--- src/rtl/operand_entry_fsm_if.sv ---
// rtl/operand_entry_fsm_if.sv - operand entry key/switch inputs and ALU operand outputs
//
// Purpose: bundles the raw front-panel inputs and the latched ALU-side outputs
//          of operand_entry_fsm.
// Signals: key_n[1:0] raw active-low buttons (0 = ENTER, 1 = BANK)
//          sw[9:0]    slide switches (7:0 operand data, 9:8 op-select low bits)
//          opA/opB    latched operands, S registered op select,
//          phase      FSM state code, start one-cycle "operands ready" pulse
// Modports: master drives the inputs (panel side), slave is the FSM.

interface operand_entry_fsm_if;
  logic [1:0] key_n;
  logic [9:0] sw;
  logic [7:0] opA;
  logic [7:0] opB;
  logic [3:0] S;
  logic [1:0] phase;
  logic       start;

  modport master (output key_n, sw, input opA, opB, S, phase, start);
  modport slave  (input key_n, sw, output opA, opB, S, phase, start);
endinterface

--- src/rtl/operand_entry_fsm.sv ---
// rtl/operand_entry_fsm.sv - debounced two-key operand entry FSM for an ALU front panel
//
// Purpose: synchronizes and debounces ENTER/BANK keys, sequences operand entry
//          LOAD_A -> LOAD_B -> RUN, and drives the registered op select S.
// Ports:   clk      system clock, all state on rising edge
//          reset_n  synchronous active-low reset
//          bus      operand_entry_fsm_if.slave (key_n, sw in; opA, opB, S, phase, start out)

module operand_entry_fsm #(
  parameter int unsigned DEBOUNCE_CYCLES = 500000
) (
  input  logic                  clk,
  input  logic                  reset_n,
  operand_entry_fsm_if.slave    bus
);

  localparam int unsigned CW = (DEBOUNCE_CYCLES < 2) ? 1 : $clog2(DEBOUNCE_CYCLES + 1);
  localparam logic [CW-1:0] CNT_LAST = CW'(DEBOUNCE_CYCLES - 1);

  typedef enum logic [1:0] {
    LOAD_A = 2'b00,
    LOAD_B = 2'b01,
    RUN    = 2'b10,
    UNUSED = 2'b11
  } phase_e;

  logic [1:0]         meta_q;
  logic [1:0]         sync_q;
  logic [1:0]         stable_q;
  logic [1:0]         press_q;
  logic [1:0][CW-1:0] cnt_q;

  phase_e     phase_q;
  logic [7:0] opa_q;
  logic [7:0] opb_q;
  logic [1:0] bank_q;
  logic [3:0] s_q;
  logic       start_q;

  logic enter_ev;
  logic bank_ev;

  // Synchronizer and per-key debounce. The counter only runs while the
  // synchronized level disagrees with the stable level; the press pulse is
  // raised on the same edge the stable level falls, so the FSM acts one
  // cycle later.
  always_ff @(posedge clk) begin
    if (!reset_n) begin
      meta_q   <= 2'b11;
      sync_q   <= 2'b11;
      stable_q <= 2'b11;
      press_q  <= 2'b00;
      cnt_q    <= '0;
    end else begin
      meta_q  <= bus.key_n;
      sync_q  <= meta_q;
      press_q <= 2'b00;
      for (int k = 0; k < 2; k++) begin
        if (sync_q[k] == stable_q[k]) begin
          cnt_q[k] <= '0;
        end else if (cnt_q[k] == CNT_LAST) begin
          cnt_q[k]    <= '0;
          stable_q[k] <= sync_q[k];
          // Only a 1->0 transition of the stable level is a press.
          press_q[k]  <= stable_q[k];
        end else begin
          cnt_q[k] <= cnt_q[k] + CW'(1);
        end
      end
    end
  end

  assign enter_ev = press_q[0];
  assign bank_ev  = press_q[1];

  // Operand entry FSM with registered outputs. S reflects the state held
  // before the edge, so it blanks for one cycle on entering RUN and shows
  // the bank/sw code for one cycle after leaving it.
  always_ff @(posedge clk) begin
    if (!reset_n) begin
      phase_q <= LOAD_A;
      opa_q   <= 8'h00;
      opb_q   <= 8'h00;
      bank_q  <= 2'b00;
      s_q     <= 4'b1111;
      start_q <= 1'b0;
    end else begin
      start_q <= 1'b0;
      s_q     <= 4'b1111;
      case (phase_q)
        LOAD_A: begin
          if (enter_ev) begin
            opa_q   <= bus.sw[7:0];
            phase_q <= LOAD_B;
          end
        end
        LOAD_B: begin
          if (enter_ev) begin
            opb_q   <= bus.sw[7:0];
            phase_q <= RUN;
            start_q <= 1'b1;
          end
        end
        RUN: begin
          s_q <= {bank_q, bus.sw[9:8]};
          // ENTER wins over a coincident BANK press.
          if (enter_ev) begin
            phase_q <= LOAD_A;
          end else if (bank_ev) begin
            bank_q <= bank_q + 2'd1;
          end
        end
        default: begin
          phase_q <= LOAD_A;
        end
      endcase
    end
  end

  assign bus.opA   = opa_q;
  assign bus.opB   = opb_q;
  assign bus.S     = s_q;
  assign bus.phase = phase_q;
  assign bus.start = start_q;

endmodule

--- src/flat_wrapper.sv ---
// flat-port wrapper written by rule: the top's interface ports become plain ports
module operand_entry_fsm_flat 
#(
  parameter int unsigned DEBOUNCE_CYCLES = 500000
)
  (clk, reset_n, bus_key_n, bus_sw, bus_opA, bus_opB, bus_S, bus_phase, bus_start);
  operand_entry_fsm_if bus_i ();
  input  logic clk;
  input  logic reset_n;
  input wire logic [$bits(bus_i.key_n)-1:0] bus_key_n;
  input wire logic [$bits(bus_i.sw)-1:0] bus_sw;
  output wire logic [$bits(bus_i.opA)-1:0] bus_opA;
  output wire logic [$bits(bus_i.opB)-1:0] bus_opB;
  output wire logic [$bits(bus_i.S)-1:0] bus_S;
  output wire logic [$bits(bus_i.phase)-1:0] bus_phase;
  output wire logic [$bits(bus_i.start)-1:0] bus_start;
  assign bus_i.key_n = bus_key_n;
  assign bus_i.sw = bus_sw;
  assign bus_opA = bus_i.opA;
  assign bus_opB = bus_i.opB;
  assign bus_S = bus_i.S;
  assign bus_phase = bus_i.phase;
  assign bus_start = bus_i.start;
  operand_entry_fsm #(.DEBOUNCE_CYCLES(DEBOUNCE_CYCLES)) u_core (.clk(clk), .reset_n(reset_n), .bus(bus_i));
endmodule
--- config.mk ---
export PLATFORM = ihp-sg13g2
export DESIGN_NAME = operand_entry_fsm_flat
export DESIGN_NICKNAME = d
export VERILOG_FILES = /design/src/rtl/operand_entry_fsm_if.sv /design/src/rtl/operand_entry_fsm.sv /design/src/flat_wrapper.sv
export SDC_FILE = /design/constraint.sdc
export NUM_CORES = 1
export LEC_CHECK = 0
export BUFFER_PORTS_ARGS = -buffer_cell sg13g2_buf_2
export CELL_PAD_IN_SITES_DETAIL_PLACEMENT = 2
export CELL_PAD_IN_SITES_GLOBAL_PLACEMENT = 2
export CORE_ASPECT_RATIO = 0.9
export CORE_MARGIN = 17
export CORE_UTILIZATION = 35
export CTS_CLUSTER_DIAMETER = 100
export DETAILED_ROUTE_END_ITERATION = 10
export MAX_ROUTING_LAYER = Metal4
export PLACE_DENSITY = 0.7
export SLEW_MARGIN = 20
export SYNTH_ARGS = -nofsm -noshare
export SYNTH_HDL_FRONTEND = slang
export SYNTH_SLANG_ARGS = --single-unit
--- constraint.sdc ---
create_clock -name clk -period 2.9 [get_ports clk]
set_clock_uncertainty 0.1 [all_clocks]
set_input_delay 0.435 -clock clk [delete_from_list [all_inputs] [get_ports clk]]
set_output_delay 0.435 -clock clk [all_outputs]
set_load 0.01 [all_outputs]
==> results_dict.tcl, run 1 <==
set metrics [dict create \
    syn_inst 340 \
    tightest_slew_ns 0.2979 \
    dr_wl_metal3_mm 5.285 \
    gp_congestion 0.6046 \
    critPathLaunchType "flip-flop" \
    synth_top_area_cell "dfrbpq_1" \
    critical-path-slowest-cell "nand4_1" \
    violations "max-fanout violations" \
    diodes 0 \
    period_share 0.5112 \
    dp_hpwl_mm 8.534 \
    dr.pass1.iters 4 \
    netlist_top_cells_area "dfrbpq_1 57%, xnor2_1 5.4%, nand2_1 3.5%" \
    finalInstanceArea_mm2 0.007758 \
    cts_made_buffers 17 \
    post-cts-setup-buffers 0 \
    fanout_violations 1 \
    die_area_mm2 0.02773 \
    core_mm2 0.01684 \
    vdd_drop_max_v 0.003497 \
    drt_iter0_drc 115 \
    finalMaxSlewViolations 0 \
    crit_family "simple AND/OR/NAND/NOR gates" \
    grt_first_pass_wirelength_mm 19.63 \
    relSlewSlack 0.8812 \
    cts_buffer_depth 2 \
    swShare 0.1490 \
    place_area_mm2 0.006960 \
    grt_max_degree 17 \
    outcome "complete, but fails checks" \
    grt_overflow 0 \
    tap_cells 0 \
    max_stage_delay_ns 0.28 \
    cts.repair.resized 0 \
    hold_viol 0 \
    die_x_um 173.7 \
    port_buffers 36 \
    ys_seq_elements 71 \
    start_util 0.3649 \
    routed-wl-metal4_um 56 \
    drt-metal2-wl_mm 6.403 \
    grt_pass1_vias 2976 \
    antenna_left 0 \
    p_switching_uw 377.1 \
    cts_hold_buf 0 \
    drc_errors 0 \
    grt_usage 0.08537 \
    criticalPathCategory "reg2reg" \
    synth_top_area_frac 0.5662 \
    antenna_found_initial 0 \
    netlist_area_mm2 0.006144 \
    tns_ns 0 \
    ios 37 \
    cp_num_buf_inv 1 \
    drive_above_1_share 0.1155 \
    htree_levels 4 \
    required_ns 2.98 \
    setup_viol 0 \
    wl_per_cell_um 24.67 \
    rsz0062_at_grt "false" \
    ys_types 31 \
    synth_top_flop_cell "dfrbpq_1" \
    cts_sinks 71 \
    clkPwrFrac 0.470 \
    cts-root-buf "buf_8" \
    seq_area_frac_synth 0.5662 \
    critPathMaxFanout 8 \
    hold_path_class "reg2reg" \
    final_cell_mix "71 x dfrbpq_1, 71 x tiehi, 36 x buf_2, 30 x nand2_1, 28 x nor2_1" \
    vias_per_cell 5.536 \
    p_int_mw 2.154 \
    fmax_mhz 674.6 \
    clock_latency_ns 0.30 \
    pwr-share-seq 0.519 \
    row_count 32 \
    endpoint_kind "flip-flop" \
    nets 483 \
    die_h_um 159.7 \
    ys_warn_count 1 \
    cap_violations 0 \
    cts_tree "done" \
    wl_mm 11.74 \
    period_minus_slack_ns 1.482 \
    clk_pin_slew_worst_paths_ns 0.03 \
    vias 2635 \
    cp_cell_sequence "nand4_1 -> nor4_1 -> a21o_1 -> buf_1 -> nor2_1" \
    area_growth_syn_to_layout_pct 26.28 \
    leakage_nw 590.9 \
    powerDensity_mw_per_mm2 326.3 \
    pwr-share-comb 0.012 \
    cp_data_arrival_time_ns 1.56 \
    avgSynthCellArea_um2 18.07 \
]
-- kinds of logic (layout without fill, tap and decap cells) --
family	after synthesis	after routing	synth area share
compound gates	28	28	0.04341
flops	71	71	0.5662
mux	2	2	0.005907
simple gates	175	175	0.2623
xor+xnor	36	36	0.08506
other cells	1	71	0.001181
buf+inv	27	93	0.03603
-- registers in the layout (all words and copies together) (netlist names) --
name / flops
u_core.cnt_q: 38
u_core.bus.opA: 8
u_core.bus.opB: 8
u_core.bus.S: 4
u_core.bank_q: 2
u_core.bus.phase: 2
u_core.meta_q: 2
u_core.press_q: 2
u_core.stable_q: 2
u_core.sync_q: 2
u_core.bus.start: 1
-- cell usage after synthesis, types with 2 or more instances --
cell type   n
nand3b_1    2
dfrbpq_1   71
a21oi_1    21
xnor2_1    23
nor2b_1     4
xor2_1     13
nand3_1    21
buf_2       4
or4_1       3
nand4_1    13
nor3_1     23
and4_1      3
inv_1      12
nand2_1    30
nor4_1     17
o21ai_1     4
mux2_1      2
buf_1       8
buf_8       2
and2_1      3
nor2_1     28
nand2b_1   16
a21o_1      2
or2_1       6
or3_1       3
-- area by class of cell --
| cell class | instances | area, um^2 |
|---|---|---|
| clock buffers | 17 | 749.3 |
| fillers | 1089 | 9079 |
| inverters | 12 | 65.32 |
| repair buffers | 55 | 464.5 |
| multi-input cells | 241 | 2437 |
| tie cells | 71 | 515.3 |
| flip-flops and latches | 71 | 3478 |
| clock inverters | 9 | 48.99 |
-- layer usage --
metal,track usage,up-vias,part of all wire
Metal1,-,1422,-
Metal3,0.09734,14,0.45
Metal2,0.1549,1199,0.55
Metal5,-,-,0
Metal4,0,0,0.0048
-- worst register-to-register path: cells and delay by family (launching register included) --
kind,cells,stage delay [ns]
DFF,1,0.24
and+or+nand+nor,3,0.61
AOI/OAI and AO/OA,1,0.21
buffers and inverters,1,0.20
-- final timing paths --
kind	startpoint	end	cells after the start	slack [ns]
min	u_core.meta_q[0]	u_core.sync_q[0]	1	0.17
max	u_core.cnt_q[19]	u_core.cnt_q[29]	5	1.42
max reg2reg	u_core.cnt_q[19]	u_core.cnt_q[29]	5	1.42
min reg2reg	u_core.meta_q[0]	u_core.sync_q[0]	1	0.17
-- power groups by stage --
| stage | registers [mW] | clock network [mW] | logic (mW) |
|---|---|---|---|
| finish | 1.31 | 1.19 | 0.0293 |
| global route | 1.31 | 1.26 | 0.0347 |
| CTS | 1.31 | 1.21 | 0.0282 |
| detailed placement | 1.32 | 0 | 0.0280 |
| global placement | 1.32 | 0 | 0.0277 |
| floorplan | 1.32 | 0 | 0.0170 |
-- per-stage QoR --
step	total power, mW	cells	hold slack (ns)	util	setup slack [ns]
floorplan	1.342	410	0.1526	-	1.672
global route	2.608	476	0.1629	0.4608	1.282
global placement	1.353	450	0.1564	0.4134	1.470
finish	2.532	476	0.1662	0.4608	1.418
detailed placement	1.353	450	0.1598	0.4134	1.375
CTS	2.554	476	0.1672	0.4608	1.370
(Power assumes the default switching activity.)
==> run 2, diff against run 1 <==
Settings changed: ABC_AREA set to 1, PLACE_DENSITY 0.7 to 0.72.
Clock period 2.9 ns to 1.5 ns, I/O delays scaled along.
==> run 2 against run 1 <==
  * Largest cell class unchanged
  * Die area shrank 6.8%
  * Fmax is 10% lower
  * The flow finishes with violations (max-fanout violations, negative setup slack)
  * Worst setup slack worse by 1.6 ns
  * Highest routed layer unchanged
  * Largest power group unchanged
==> results_dict.tcl, run 2 <==
set metrics [dict create \
    outcome "complete, but fails checks" \
    violations "max-fanout violations, negative setup slack" \
    regArea_mm2 0.003487 \
    syn_inst 336 \
    ios 37 \
    vias 2624 \
    cp_data_arrival_time_ns 1.76 \
    synthSimpleGateAreaFrac 0.2365 \
    period_share 1.099 \
    start_util 0.3609 \
    setup_viol 10 \
    largest-register "u_core.cnt_q" \
    final_common_cell "tiehi" \
    largest_register_ffs 38 \
    diodes 0 \
    yosys.cell_count.top_type "dfrbpq_1" \
    critPathLaunchType "flip-flop" \
    cp_cell_sequence "nand3_1 -> nor3_2 -> nand4_1 -> buf_2 -> nor3_2 -> nand4_1 -> nor3_2 -> nand2_2 -> nor2b_2 -> nor2_2 -> nor2_2" \
    cap_violations 0 \
    die_x_um 167.6 \
    synth_comb_area_leader "simple AND/OR/NAND/NOR gates" \
    cts_buffer_depth 2 \
    core_mm2 0.01558 \
    cts_made_buffers 17 \
    endpoint_kind "flip-flop" \
    power_mw 3.975 \
    seq_area_frac_synth 0.6186 \
    nets 527 \
    grt_pass1_vias 2931 \
    yosys-top-cells-count "71 x dfrbpq_1, 61 x inv_1, 47 x nor2_1" \
    synth-xor-area-share 0.005163 \
    fanout_violations 1 \
    wl_mm 11.62 \
    clock_latency_ns 0.33 \
    ys_warn_count 1 \
    grt_overflow 0 \
    die_area_mm2 0.02585 \
    wl_per_cell_um 22.35 \
    drive_above_1_share 0.2154 \
    tap_cells 0 \
    powerDensity_mw_per_mm2 528.7 \
    drc_errors 0 \
    multi_input_area_mm2 0.001851 \
    hold_viol 0 \
    critPathMaxFanout 3 \
    ys_seq_elements 71 \
    max_stage_delay_ns 0.18 \
    cts_tree "done" \
    grt_first_pass_wirelength_mm 18.62 \
    dp_hpwl_mm 8.165 \
    ys_types 23 \
    synth_top_area_frac 0.6186 \
    netlist_top_cells_area "dfrbpq_1 62%, nor2_1 6.1%, inv_1 5.9%" \
    synth_compound_area_frac 0.06776 \
    row_count 31 \
    antenna_found_initial 0 \
    tightest_slew_ns 0.3174 \
    synthMuxAreaShare 0 \
    synth_top_flop_cell "dfrbpq_1" \
    finalMaxSlewViolations 0 \
    final_cell_mix "71 x tiehi, 66 x inv_1, 66 x dfrbpq_1, 51 x buf_2, 38 x buf_1" \
    critical-path-slowest-cell "dfrbpq_2" \
    cts_sinks 71 \
    vias_per_cell 5.046 \
    layoutNonFillerInstCount 520 \
    cts-root-buf "buf_4" \
    timing.final.ws_setup_ns -0.1485 \
    area_growth_syn_to_layout_pct 33.72 \
    avgSynthCellArea_um2 16.73 \
    placed_cells 462 \
    htree_levels 4 \
    port_buffers 36 \
    dr.pass1.iters 4 \
    antenna_left 0 \
    tns_ns -0.9300 \
    relSlewSlack 0.8734 \
    grt_max_degree 17 \
    leakage_nw 524.6 \
    hold_path_class "in2reg" \
    clk_pin_slew_worst_paths_ns 0.03 \
    vdd_drop_max_v 0.01407 \
    drt_iter0_drc 149 \
    required_ns 1.61 \
    netlist_area_mm2 0.005623 \
    fmax_mhz 606.6 \
    rsz0062_at_grt "true" \
    whs_ns 0.01680 \
    n_fill_cell 1019 \
    gp_congestion 0.6067 \
    period_minus_slack_ns 1.648 \
    synth_top_area_cell "dfrbpq_1" \
    cp_common_cell "nor3_2" \
    die_h_um 154.2 \
    criticalPathCategory "reg2reg" \
    grt_usage 0.08777 \
]
==> run 2: cell types whose count changed after synthesis, moves of 4 or more <==
| cell | before | now |
|---|---|---|
| inv_1 | 12 | 61 |
| xnor2_1 | 23 | 1 |
| nor2_1 | 28 | 47 |
| nand3_1 | 21 | 6 |
| o21ai_1 | 4 | 19 |
| nor4_1 | 17 | 5 |
| xor2_1 | 13 | 1 |
| nor3_1 | 23 | 34 |
| nand2b_1 | 16 | 7 |
| nand2_1 | 30 | 22 |
| nor3_2 | 0 | 6 |
| or2_1 | 6 | 0 |
| buf_2 | 4 | 0 |
| nand4_1 | 13 | 9 |
==> run 2: stage by stage <==
step / setup WS (ns) / util / instance area (um^2)
6_report: -0.1485 / 0.4826 / 7519
3_3_place_gp: 0.04270 / 0.4255 / 6630
5_1_grt: -0.3018 / 0.4826 / 7519
3_5_place_dp: -0.05460 / 0.4255 / 6630
4_1_cts: -0.09920 / 0.4709 / 7337
2_1_floorplan: -0.06001 / - / 6136
==> run 2: timing repair <==
item | in CTS | in global routing
endpoints found under the setup margin | 9 | 34
setup buffers | 21 | 25
pin swaps | 8 | 13
hold buffers | 4 | 1
gates resized for setup | 14 | 29
hold endpoints to repair | 4 | 1
==> run 2: cells by family (layout without fill, tap and decap cells) <==
group                     after synthesis  in the layout
AOI/OAI and AO/OA                      42             42
xor gates and xnor gates                2              2
buffers and inverters                  70            184
DFF                                    71             71
other                                   1             71
and+or+nand+nor                       150            150
==> run 2: critical path: cells and delay by family (launching register included) <==
kind	cells	cell delay (ns)
DFF	1	0.18
and+or+nand+nor	10	1.13
buffers and inverters	1	0.12
==> run 2: worst paths after layout <==
| path | cells past startpoint | endpoint | slack [ns] | startpoint |
|---|---|---|---|---|
| worst max-delay path | 11 | u_core.cnt_q[36] | -0.15 | u_core.cnt_q[20] |
| worst min register to register | 1 | u_core.sync_q[0] | 0.17 | u_core.meta_q[0] |
| worst min-delay path | 3 | u_core.bus.opB[7] | 0.02 | bus_sw[7] |
| worst max register to register | 11 | u_core.cnt_q[36] | -0.15 | u_core.cnt_q[20] |
==> run 2: per-layer routing <==
metal,up-vias,wire length [um],track usage,part of all wire
Metal5,-,0,-,0
Metal4,0,158,0.002677,0.014
Metal3,16,4638,0.08799,0.40
Metal2,1175,6822,0.1726,0.59
Metal1,1433,-,-,-
==> run 2: final cells by class <==
type / instances / area share
tie cells: 71 / 0.06853
inverters: 61 / 0.04561
repair buffers: 97 / 0.1173
clock inverters: 9 / 0.006515
flip-flops and latches: 71 / 0.4638
clock buffers: 17 / 0.05212
multi-input cells: 194 / 0.2461
==> run 2: where the power goes <==
| part | internal, mW | switching (mW) |
|---|---|---|
| clock network | 0.820 | 0.541 |
| logic | 0.0283 | 0.0495 |
| registers | 2.53 | 0.00171 |
==> run 3, diff against run 2 <==
Settings changed: REMOVE_ABC_BUFFERS set to 1.
==> run 3 against run 2 <==
  * The run still ends with max-fanout violations, negative setup slack unresolved
  * Utilization grew 0.76 points
  * Via count grew 0.19%
  * Flip-flop and latch count is the same
  * Worst setup slack gained 0.036 ns
  * First-iteration DRC count shrank 46%
  * Fmax grew 2.3%
  * Power grew 0.52%
  * Wire length shrank 2.9%
  * Die area is the same
  * Final area grew 1.6%
  * Critical path type unchanged
==> results_dict.tcl, run 3 (same netlist as run 2, synthesis figures left out) <==
set metrics [dict create \
    outcome "complete, but fails checks" \
    violations "max-fanout violations, negative setup slack" \
    port_buffers 36 \
    routed-wl-metal4_um 127 \
    drc_errors 0 \
    wl_per_cell_um 21.36 \
    final_cell_mix "71 x tiehi, 68 x dfrbpq_1, 65 x inv_1, 49 x buf_1, 41 x buf_2" \
    die_area_mm2 0.02585 \
    tap_cells 0 \
    tightest_slew_ns 0.3392 \
    critical-path-slowest-cell "nor3_2" \
    die_x_um 167.6 \
    area_growth_syn_to_layout_pct 35.82 \
    rsz0062_at_grt "true" \
    cts_made_buffers 17 \
    placed_cells 463 \
    cts_buffer_depth 2 \
    layoutNonFillerInstCount 528 \
    powerDensity_mw_per_mm2 523.2 \
    required_ns 1.62 \
    endpoint_kind "flip-flop" \
    grt_usage 0.08525 \
    vias 2629 \
    cts_tree "done" \
    critPathLaunchType "flip-flop" \
    clk_pin_slew_worst_paths_ns 0.03 \
    pre_cts_ws_ns -0.07467 \
    ios 37 \
    rrSetupSlack_ns -0.11 \
    grt_first_pass_wirelength_mm 18.06 \
    vias_per_cell 4.979 \
    max_stage_delay_ns 0.19 \
    place_area_mm2 0.006626 \
    finalMaxSlewViolations 0 \
    final_common_cell "tiehi" \
    htree_levels 4 \
    drive_above_1_share 0.1951 \
    dr.pass1.iters 4 \
    fanout_violations 1 \
    cap_violations 0 \
    antenna_found_initial 0 \
    criticalPathCategory "reg2reg" \
    dp_hpwl_mm 7.594 \
    fmax_mhz 620.3 \
    finalInstanceArea_mm2 0.007637 \
    leakage_nw 515.8 \
    row_count 31 \
    drt-metal2-wl_mm 7.071 \
    cts-root-buf "buf_4" \
    antenna_left 0 \
    grt_pass1_vias 2950 \
    top_layer "Metal4" \
    hold_viol 0 \
    start_util 0.3609 \
    whs_ns 0.03280 \
    final_core_util 0.4902 \
    largest_register_ffs 38 \
    relSlewSlack 0.8647 \
    vdd_drop_max_v 0.02355 \
    cp_data_arrival_time_ns 1.73 \
    die_h_um 154.2 \
    power_mw 3.996 \
    core_mm2 0.01558 \
    gp_congestion 0.5996 \
    hold_path_class "in2reg" \
    grt_overflow 0 \
    cts_sinks 71 \
    wl_mm 11.28 \
    cp_common_cell "nor3_2" \
    timing.final.ws_setup_ns -0.1121 \
    dr_wl_metal3_mm 4.079 \
    tns_ns -0.4590 \
    diodes 0 \
    n_fill_cell 1041 \
    nets 535 \
    crit_family "simple AND/OR/NAND/NOR gates" \
    setup_viol 9 \
    cp_cell_sequence "nand3_1 -> nor3_2 -> nand4_1 -> nor3_2 -> nand4_1 -> nor3_2 -> buf_1 -> nand3_1 -> nand2_1 -> nor2_2" \
    cp_num_buf_inv 1 \
    largest-register "u_core.cnt_q" \
    drt_iter0_drc 81 \
    grt_max_degree 17 \
    clock_latency_ns 0.33 \
    critPathMaxFanout 4 \
    period_minus_slack_ns 1.612 \
    period_share 1.075 \
]
[run 3: changes by cell type in the layout (fill, tap and decap cells not counted), sizes merged]
| cell | delta |
|---|---|
| dlygate4sd3 | +7 |
| buf | +1 |
[run 3: routing by layer]
layer,global-route usage,up-vias
Metal5,-,-
Metal4,0,0
Metal3,0.08358,18
Metal2,0.1727,1166
Metal1,-,1445
[run 3: final timing paths]
check / startpoint / endpoint / cells after the start
setup / recovery: u_core.cnt_q[21] / u_core.cnt_q[36] / 10
hold reg to reg: u_core.meta_q[0] / u_core.sync_q[0] / 1
setup reg to reg: u_core.cnt_q[21] / u_core.cnt_q[36] / 10
hold / removal: bus_sw[5] / u_core.bus.opB[5] / 3
[run 3: report_power, final]
group	internal, mW	switching, mW
sequential	2.53	0.00187
clock	0.821	0.548
combinational	0.0394	0.0517
total	3.39	0.601
[run 3: area by class of cell]
class	instances	area [um^2]	area share
inverter	61	341.1	0.04467
clock buffer	17	391.9	0.05132
tie	71	515.3	0.06747
sequential	71	3484	0.4562
clock inverter	9	48.99	0.006415
timing repair buffer	105	994.3	0.1302
multi-input combinational	194	1862	0.2438
[run 3: repair_timing]
item | in CTS | in global routing
hold endpoints to repair | 15 | 0
cloned | 0 | 0
hold buffers | 12 | 0
pin swaps | 3 | 8
setup endpoints to repair | 8 | 33
gates resized for setup | 10 | 32
setup buffers | 23 | 15
[run 3: tightest hold or removal path, cell delays in order]
cell     delay (ns)
buf_2          0.07
o21ai_1        0.10
a21oi_1        0.04
